<file path="config.mk">
export PLATFORM = asap7
export DESIGN_NAME = stream_accumulator_flat
export DESIGN_NICKNAME = d
export VERILOG_FILES = /design/src/rtl/stream_accumulator_if.sv /design/src/rtl/stream_accumulator.sv /design/src/flat_wrapper.sv
export SDC_FILE = /design/constraint.sdc
export NUM_CORES = 1
export LEC_CHECK = 0
export ABC_AREA = 1
export BUFFER_PORTS_ARGS = -buffer_cell BUFx2_ASAP7_75t_R
export CORE_MARGIN = 1
export CORE_UTILIZATION = 54
export CORNER = TC
export DETAILED_ROUTE_END_ITERATION = 7
export PLACE_DENSITY = 0.79
export SLEW_MARGIN = 20
export SYNTH_ARGS = -nofsm -noshare
export SYNTH_HDL_FRONTEND = slang
export SYNTH_SLANG_ARGS = --single-unit
</file>
<file path="constraint.sdc">
# times in ps, capacitances in fF
create_clock -name clk -period 320 [get_ports clk]
set_input_delay 48 -clock clk [delete_from_list [all_inputs] [get_ports clk]]
set_output_delay 48 -clock clk [all_outputs]
set_load 0.5 [all_outputs]
</file>
<file path="src/rtl/stream_accumulator_if.sv">
`default_nettype none
// ============================================================================
// Module      : stream_accumulator_if
// Description : Sample-in / result-out stream bundle for stream_accumulator.
//               The input side is a valid/ready sample stream. The output side
//               is a valid/ready result stream carrying the frame sum, the
//               overflow flag and a debug count of accepted samples.
//               slave  : the accumulator itself
//               master : the producer/consumer that surrounds it
// Revision    : 1.0 - initial release
// ============================================================================
interface stream_accumulator_if #(
    parameter int DATA_W = 8,
    parameter int SUM_W  = 32,
    parameter int CNT_W  = 9
);
    logic              in_valid;
    logic              in_ready;
    logic [DATA_W-1:0] in_data;
    logic              out_valid;
    logic              out_ready;
    logic [SUM_W-1:0]  out_sum;
    logic              out_overflow;
    logic [CNT_W-1:0]  out_count;

    modport slave (
        input  in_valid,
        output in_ready,
        input  in_data,
        output out_valid,
        input  out_ready,
        output out_sum,
        output out_overflow,
        output out_count
    );

    modport master (
        output in_valid,
        input  in_ready,
        output in_data,
        input  out_valid,
        output out_ready,
        input  out_sum,
        input  out_overflow,
        input  out_count
    );
endinterface
`default_nettype wire

</file>
<file path="src/rtl/stream_accumulator.sv">
`default_nettype none
// ============================================================================
// Module      : stream_accumulator
// Description : Sums a frame of LEN samples into one SUM_W-bit result, with
//               selectable signedness and wrap/saturate behaviour, and hands
//               the result out on a valid/ready stream with a sticky overflow
//               flag.
// Ports       : clk   - rising-edge clock
//               rst_n - asynchronous active-low reset
//               bus   - stream_accumulator_if.slave
//                       in_valid/in_ready/in_data   : sample stream
//                       out_valid/out_ready         : result handshake
//                       out_sum/out_overflow        : frame result
//                       out_count                   : samples taken this frame
// Parameters  : DATA_W >= 1, SUM_W >= DATA_W, LEN >= 1, SIGNED, SATURATE
// Revision    : 1.0 - initial release
// ============================================================================
module stream_accumulator #(
    parameter int DATA_W   = 8,
    parameter int SUM_W    = 32,
    parameter int LEN      = 500,
    parameter int SIGNED   = 0,
    parameter int SATURATE = 0
) (
    input  wire logic clk,
    input  wire logic rst_n,
    stream_accumulator_if.slave bus
);
    localparam int               CNT_W  = $clog2(LEN + 1);
    localparam logic [CNT_W-1:0] C_LAST = CNT_W'(LEN - 1);
    localparam logic [SUM_W-1:0] C_UMAX = '1;
    localparam logic [SUM_W-1:0] C_SMAX = C_UMAX >> 1;
    localparam logic [SUM_W-1:0] C_SMIN = ~C_SMAX;

    typedef enum logic [0:0] {
        ST_ACC  = 1'b0,
        ST_HOLD = 1'b1
    } state_t;

    state_t           r_state;
    state_t           w_state_next;
    logic [SUM_W-1:0] r_acc;
    logic [SUM_W-1:0] r_out_sum;
    logic [CNT_W-1:0] r_count;
    logic             r_sticky;
    logic             r_out_valid;
    logic             r_out_overflow;

    logic [SUM_W-1:0] w_ext;
    logic [SUM_W-1:0] w_add;
    logic [SUM_W-1:0] w_acc_next;
    logic             w_ovf;
    logic             w_sticky_next;
    logic             w_in_ready;
    logic             w_beat;
    logic             w_last;
    logic             w_release;

    // ------------------------------------------------------------------
    // Sample extension and the single adder with its overflow detect
    // ------------------------------------------------------------------
    generate
        if (SIGNED != 0) begin : g_signed
            assign w_ext = SUM_W'($signed(bus.in_data));
            assign w_add = r_acc + w_ext;
            // Two same-signed operands producing the other sign.
            assign w_ovf = (r_acc[SUM_W-1] == w_ext[SUM_W-1]) &&
                           (w_add[SUM_W-1] != r_acc[SUM_W-1]);
        end else begin : g_unsigned
            logic w_carry;
            assign w_ext = SUM_W'(bus.in_data);
            assign {w_carry, w_add} = {1'b0, r_acc} + {1'b0, w_ext};
            assign w_ovf = w_carry;
        end
    endgenerate

    generate
        if (SATURATE != 0) begin : g_saturate
            // Signed overflow can only happen with both operands of the same
            // sign, so the accumulator's sign gives the clamp direction.
            logic [SUM_W-1:0] w_sat_val;
            assign w_sat_val  = (SIGNED != 0) ? (r_acc[SUM_W-1] ? C_SMIN : C_SMAX)
                                              : C_UMAX;
            assign w_acc_next = w_ovf ? w_sat_val : w_add;
        end else begin : g_wrap
            assign w_acc_next = w_add;
        end
    endgenerate

    assign w_sticky_next = r_sticky | w_ovf;

    // ------------------------------------------------------------------
    // Control FSM: in_ready depends on state only, and out_valid is a
    // register, so neither handshake has a combinational loop-back.
    // ------------------------------------------------------------------
    always_comb begin
        w_state_next = r_state;
        w_in_ready   = 1'b0;
        w_beat       = 1'b0;
        w_last       = 1'b0;
        w_release    = 1'b0;
        case (r_state)
            ST_ACC: begin
                w_in_ready = 1'b1;
                w_beat     = bus.in_valid;
                w_last     = bus.in_valid && (r_count == C_LAST);
                if (w_last) begin
                    w_state_next = ST_HOLD;
                end
            end
            ST_HOLD: begin
                w_release = r_out_valid && bus.out_ready;
                if (w_release) begin
                    w_state_next = ST_ACC;
                end
            end
            default: begin
                w_state_next = ST_ACC;
            end
        endcase
    end

    always_ff @(posedge clk or negedge rst_n) begin
        if (!rst_n) begin
            r_state <= ST_ACC;
        end else begin
            r_state <= w_state_next;
        end
    end

    // ------------------------------------------------------------------
    // Datapath. out_sum/out_overflow are only written on the closing beat,
    // so they stay stable throughout HOLD and after the handshake.
    // ------------------------------------------------------------------
    always_ff @(posedge clk or negedge rst_n) begin
        if (!rst_n) begin
            r_acc          <= '0;
            r_count        <= '0;
            r_sticky       <= 1'b0;
            r_out_valid    <= 1'b0;
            r_out_sum      <= '0;
            r_out_overflow <= 1'b0;
        end else if (w_release) begin
            r_out_valid <= 1'b0;
            r_acc       <= '0;
            r_count     <= '0;
            r_sticky    <= 1'b0;
        end else if (w_beat) begin
            r_acc    <= w_acc_next;
            r_count  <= r_count + CNT_W'(1);
            r_sticky <= w_sticky_next;
            if (w_last) begin
                r_out_sum      <= w_acc_next;
                r_out_overflow <= w_sticky_next;
                r_out_valid    <= 1'b1;
            end
        end
    end

    assign bus.in_ready     = w_in_ready;
    assign bus.out_valid    = r_out_valid;
    assign bus.out_sum      = r_out_sum;
    assign bus.out_overflow = r_out_overflow;
    assign bus.out_count    = r_count;

endmodule
`default_nettype wire

</file>
<file path="src/flat_wrapper.sv">
// flat-port wrapper written by rule: the top's interface ports become plain ports
module stream_accumulator_flat 
#(
    parameter int DATA_W   = 8,
    parameter int SUM_W    = 32,
    parameter int LEN      = 500,
    parameter int SIGNED   = 0,
    parameter int SATURATE = 0
)
  (clk, rst_n, bus_in_valid, bus_in_ready, bus_in_data, bus_out_valid, bus_out_ready, bus_out_sum, bus_out_overflow, bus_out_count);
  stream_accumulator_if #(.DATA_W(DATA_W), .SUM_W(SUM_W), .CNT_W(($clog2(500 + 1)))) bus_i ();
  input  wire logic clk;
  input  wire logic rst_n;
  input wire logic [$bits(bus_i.in_valid)-1:0] bus_in_valid;
  output wire logic [$bits(bus_i.in_ready)-1:0] bus_in_ready;
  input wire logic [$bits(bus_i.in_data)-1:0] bus_in_data;
  output wire logic [$bits(bus_i.out_valid)-1:0] bus_out_valid;
  input wire logic [$bits(bus_i.out_ready)-1:0] bus_out_ready;
  output wire logic [$bits(bus_i.out_sum)-1:0] bus_out_sum;
  output wire logic [$bits(bus_i.out_overflow)-1:0] bus_out_overflow;
  output wire logic [$bits(bus_i.out_count)-1:0] bus_out_count;
  assign bus_i.in_valid = bus_in_valid;
  assign bus_in_ready = bus_i.in_ready;
  assign bus_i.in_data = bus_in_data;
  assign bus_out_valid = bus_i.out_valid;
  assign bus_i.out_ready = bus_out_ready;
  assign bus_out_sum = bus_i.out_sum;
  assign bus_out_overflow = bus_i.out_overflow;
  assign bus_out_count = bus_i.out_count;
  stream_accumulator #(.DATA_W(DATA_W), .SUM_W(SUM_W), .LEN(LEN), .SIGNED(SIGNED), .SATURATE(SATURATE)) u_core (.clk(clk), .rst_n(rst_n), .bus(bus_i));
endmodule
</file>
==> metrics, run 1 <==
status=finished with violations; failing checks=setup timing; routed len/inst=1.76 um; ys async rst share=100%; grt total ovfl=0; final hold vios=0; Max Cap Violations=0; CTS tree=built; count leader, synth=INVx1; Synth area leader=DFFASRHQNx1; DRC Markers=0; # diodes=0; count of pins over their slew limit=0; post-synthesis cell area=70.1 um2; Worst-Margin Slew=~120 ps; share of the synthesized area in the top cell type=41.6%; Starting Density=55.8%; Nets=695; yosys warns=1; Initial DRT Pass Iterations=3; first-pass GRT wire length=2.22 mm; fmax=3100 MHz; Num CTS Buffers=9; total track usage=9.75%; clk_skew=about 4.7 ps; CP max FO=5; fin util=about two thirds; Peak supply drop=6.36 mV; dpl hpwl=between 1 and 1.5 mm; CP Data Required Time=363 ps; Skew-Pair Late Insertion Delay=65 ps; post-synthesis sequential area ratio=41.6%; syn_area_per_cell=0.134 um2; Final ANT Viol Nets=0; Startpoint Class=flip-flop; DR vias/cell=6.37; Die Height=13.4 um; PnR worst setup slack=-2.47 ps; Port Buffers=55; CP Data Arrival Time=366 ps; Synth cell types=32; clock slew at reported path FFs=24 ps; Max Root-Sink Buffers=2; Area Growth Syn to Fin=19.1%; Placed Instance Area=80.7 um2; Hold/Removal Path Class=in -> async; RePlAce Congestion=0.565; Hold WS=6.48 ps; pwr dens=17200 nW/um2; worst relative slew slack=63.3%; row cnt=41; CP Launch Point=u_core.r_acc[0]; Gate Count Post-Synth=522; CTS HTree Levels=3; DRT iter0 DRCs=85; design area=83.5 um2; number of synthesized register bits=77; die area=179 um2; Critical Path Sink Type=flip-flop; Post-Route WL=about 1.4 mm; RSZ-0062 raised after global routing=yes; final setup fails=12; Fill cells=about 640; largest cells by area after synthesis=DFFASRHQNx1, NOR2x1, NAND2x1, OAI21x1, AOI21x1; Leakage=61.1 nW; die width=13.4 um; vias in the first global route=4638; share of post-route cells with drive strength above 1=between 20% and 30%; post-layout min period=322 ps; Commonest cells post-synth=INVx1, DFFASRHQNx1, NOR2x1; Total Power=0.00144 W; Root Buffer=BUFx4; total negative slack=-10.9 ps; ys flop type=DFFASRHQNx1; r2r startpoint=u_core.r_acc[0]; Final Cycle Share=101%; Ports=56; critical path class=reg -> reg; CTS Sinks=slightly below 80; detailed-route via count=4897; Core ar.=126 um2; pin count of the biggest net entering global routing=59
==> registers in the layout, indices dropped and copies added, names as in the netlist <==
signal,count
u_core.bus.out_valid,1
u_core.r_sticky,1
u_core.bus.out_count,9
u_core.r_acc,32
u_core.bus.out_overflow,1
u_core.bus.out_sum,32
u_core.r_state,1
==> per-layer routing <==
layer | wire, um | share of wire [%] | GRT usage [%] | up-vias
M5 | 38 | 2.8 | 3.14 | 0
M6 | 0 | 0 | 0 | 0
M4 | 157 | 12 | 2.81 | 47
M3 | 675 | 50 | 19.6 | 322
M1 | - | - | - | 1878
M7 | 0 | 0 | 0 | -
M2 | 481 | 36 | 22.3 | 2650
==> layout by cell type, fill, tap and decap left out, types with 4 or more instances in the layout <==
master,instances
NOR2x1,66
BUFx3,29
OR2x2,6
INVx1,92
BUFx4,9
AOI21x1,35
NAND3x1,6
AND3x1,20
OAI22x1,6
AND2x2,13
TIEHIx1,77
BUFx2,58
NAND2x1,59
XNOR2x2,7
DFFASRHQNx1,77
AO21x1,11
INVx2,6
XOR2x2,23
AO32x1,5
OR3x1,9
OA21x2,4
OAI21x1,44
==> worst paths after layout <==
check                                         end  cells past startpoint  slack [ps]
setup / recovery                 u_core.r_acc[16]                     10          -2
hold / removal             u_core.bus.out_sum[23]                      2           6
setup reg to reg                 u_core.r_acc[16]                     10          -2
hold reg to reg            u_core.bus.out_sum[12]                      1          58
max in group asynchronous  u_core.bus.out_sum[11]                      3         212
min in group clk                   u_core.r_state                      3          11
==> what timing repair did <==
action | in CTS | in global routing
endpoints found under the hold margin | 19 | 0
setup buffers | 6 | 3
setup endpoints to repair | 32 | 32
cloned | 0 | 0
pin swaps | 6 | 8
gates resized for setup | 0 | 3
hold buffers | 1 | 0
==> layout make-up <==
type                       instances  area [um2]  share of cell area [%]
tap                               82        2.39                    2.86
sequential                        77        29.2                    35.0
inverter                          98        4.37                    5.24
tie                               77        3.37                    4.03
multi-input combinational        331        35.3                    42.3
clock buffer                      14        1.62                    1.94
timing repair buffer              88        7.06                    8.45
clock inverter                     2       0.175                   0.210
==> metrics by stage <==
step,setup slack (ps),std cells
finish,-2.47,769
floorplan,-5.99,598
CTS,0.109,766
global placement,-9.34,743
global route,-16.3,769
detailed placement,-17.1,743
==> logic make-up after synthesis <==
logic type,share of synthesized area (%)
and+or+nand+nor,25.0
buffers and inverters,8.01
AOI/OAI and AO/OA,18.1
DFF,41.6
xor gates and xnor gates,6.86
adders and majority gates,0.291
other,0.0624
==> worst max-delay path, stage by stage, from the launching register on <==
cell and delay [ps]:
DFFASRHQNx1 62, INVx1 15, NAND2x1 15, INVx1 14
FAx1 31, NOR2x1 23, OAI21x1 25, OAI21x1 29
NAND2x2 29, XNOR2x2 43, OAI22x1 13
==> power by group <==
| part | internal [W] | total [W] | switching, W |
|---|---|---|---|
| Sequential | 0.000416 | 0.000509 | 0.0000937 |
| Combinational | 0.000352 | 0.000740 | 0.000387 |
| Clock | 0.0000935 | 0.000190 | 0.0000965 |
| Total | 0.000862 | 0.00144 | 0.000577 |
No activity file was read; power rests on OpenSTA's default activity.
==> inputs of run 2 (changes only) <==
- PLACE_DENSITY: 0.79 -> 0.75
==> metrics, run 2 (synthesis results as in run 1) <==
status=finished with violations; failing checks=setup timing; Nets=695 (unchanged); Area Growth Syn to Fin=19.4%; CTS tree=built; Hold/Removal Path Class=in -> async; share of post-route cells with drive strength above 1=24.9% (+0.15 points); Initial DRT Pass Iterations=3 (unchanged); Max stage delay on crit path=62 ps (about the same); total track usage=9.65% (-0.10 points); routed len/inst=1.74 um (-0.81%); Die Height=13.4 um (unchanged); pwr dens=17000 nW/um2 (-1.3%); final hold vios=0 (unchanged); detailed-route via count=4973 (+1.6%); Worst-Margin Slew=140 ps (+22.7 ps); Post-Route WL=1.34 mm (-0.81%); PnR worst setup slack=-7.40 ps (-4.92 ps); first-pass GRT wire length=2.21 mm (-0.23%); Hold WS=4.46 ps (-2.02 ps); CP Data Arrival Time=372 ps (+6 ps); Num CTS Buffers=9 (unchanged); Placed Instance Area=80.9 um2 (+0.22%); Worst path slowest cell=DFFASRHQNx1; RSZ-0062 raised after global routing=yes; Critical Path Sink Type=flip-flop; fmax=3050 MHz (-1.5%); count of pins over their slew limit=0 (unchanged); reg2reg setup slack=-7 ps (-5 ps); row cnt=41 (unchanged); worst relative slew slack=56.2% (-7.1 points); CP max FO=4 (-1); Fill cells=705 (+9.6%); pin count of the biggest net entering global routing=37 (-37%); Final ANT Viol Nets=0 (unchanged); clk_skew=4.09 ps (-0.572 ps); post-layout min period=327 ps (+4.92 ps); die width=13.4 um (unchanged); DR vias/cell=6.47 (+1.6%); Skew-Pair Late Insertion Delay=65 ps (about the same); Max Root-Sink Buffers=2 (unchanged); CP top delay family=simple AND/OR/NAND/NOR gates; cells along the critical path=INVx1, NAND2x1, INVx1, FAx1, NOR2x1, OAI21x1, OAI21x1, NAND2x1, XNOR2x2, OAI22x1; design area=83.7 um2 (+0.26%); DRT iter0 DRCs=115 (+35%); # diodes=0 (unchanged); Final Cycle Share=102% (+1.5 points); grt total ovfl=0 (unchanged); CTS Sinks=77 (unchanged); Peak supply drop=7.17 mV (+13%); RePlAce Congestion=0.572 (+1.1%); path depth of the worst reg2reg path=10 (unchanged); most common cell after layout, fill and taps aside=INVx1; final setup fails=15 (+3); CP Data Required Time=365 ps (about the same); reg2reg end=u_core.r_acc[9]; Port Buffers=55 (unchanged); Startpoint Class=flip-flop; Core ar.=126 um2 (unchanged); DRC Markers=0 (unchanged); Max Cap Violations=0 (unchanged); critical path class=reg -> reg; most frequent cells in the layout=INVx1, DFFASRHQNx1, TIEHIx1, NOR2x1, NAND2x1; Buf+Inv Stages, Crit Path=2 (unchanged); clock slew at reported path FFs=25 ps (+2 ps); Leakage=62.0 nW (+1.4%); CTS HTree Levels=3 (unchanged); dpl hpwl=1.03 mm (+0.70%); r2r startpoint=u_core.r_acc[0]; vias in the first global route=4612 (-0.56%); die area=179 um2 (unchanged); Ports=56 (unchanged); Root Buffer=BUFx4; Starting Density=55.8% (unchanged)
-- run 2: routing by layer --
layer  GRT usage, %  wire (um)  up-vias
M7                0          0        -
M6                0          0        0
M1                -          -     1878
M2             23.3        517     2771
M3             18.6        653      277
M4             3.03        132       47
M5             2.56         37        0
-- run 2: how the worst max path moves through the flow --
stage	from	endpoint	slack (ps)	cells past startpoint
3_3_place_gp	u_core.r_acc[0]	u_core.r_acc[9]	-7	10
3_5_place_dp	u_core.r_acc[0]	u_core.bus.out_sum[9]	-12	10
2_1_floorplan	u_core.r_acc[0]	u_core.r_acc[16]	-6	10
5_1_grt	u_core.r_acc[0]	u_core.r_acc[9]	-19	10
6_report	u_core.r_acc[0]	u_core.r_acc[9]	-7	10
4_1_cts	u_core.r_acc[0]	u_core.r_acc[9]	-7	10
-- run 2: area by class of cell --
class	instances	area [um2]	share of cell area, %
multi-input cells	331	35.5	42.4
flip-flops and latches	77	29.2	34.9
repair buffers	88	7.23	8.64
inverters	98	4.36	5.21
tie cells	77	3.37	4.02
well taps	82	2.39	2.86
clock buffers	11	1.27	1.52
clock inverters	5	0.408	0.488
-- run 2: worst reg2reg max path: stages (launching register included) --
cell and delay [ps]:
DFFASRHQNx1 62, INVx1 16, NAND2x1 16, INVx1 15, FAx1 33, NOR2x1 23, OAI21x1 26, OAI21x1 27
NAND2x1 33, XNOR2x2 45, OAI22x1 13
-- run 2: through the flow --
stage | total power [W] | setup TNS, ps | setup slack [ps] | instances | utilization (%)
after floorplan | 0.00105 | -23.7 | -5.99 | 598 | -
after global placement | 0.00122 | -105 | -6.92 | 743 | 64.5
after detailed placement | 0.00123 | -248 | -12.1 | 743 | 64.5
after CTS | 0.00141 | -66.0 | -7.08 | 762 | 66.1
after global routing | 0.00149 | -460 | -19.3 | 769 | 66.7
final | 0.00142 | -40.2 | -7.40 | 769 | 66.7
-- run 2: what timing repair did --
action,CTS,global route
setup buffers,2,7
endpoints found under the setup margin,32,38
endpoints found under the hold margin,19,0
cloned,0,0
pin swaps,13,20
hold buffers,1,0
resized for setup,2,3
-- run 2: power by group --
group	total [W]	switching [W]	internal, W
sequential	0.000511	0.0000956	0.000415
clock	0.000186	0.000107	0.0000784
combinational	0.000728	0.000381	0.000347
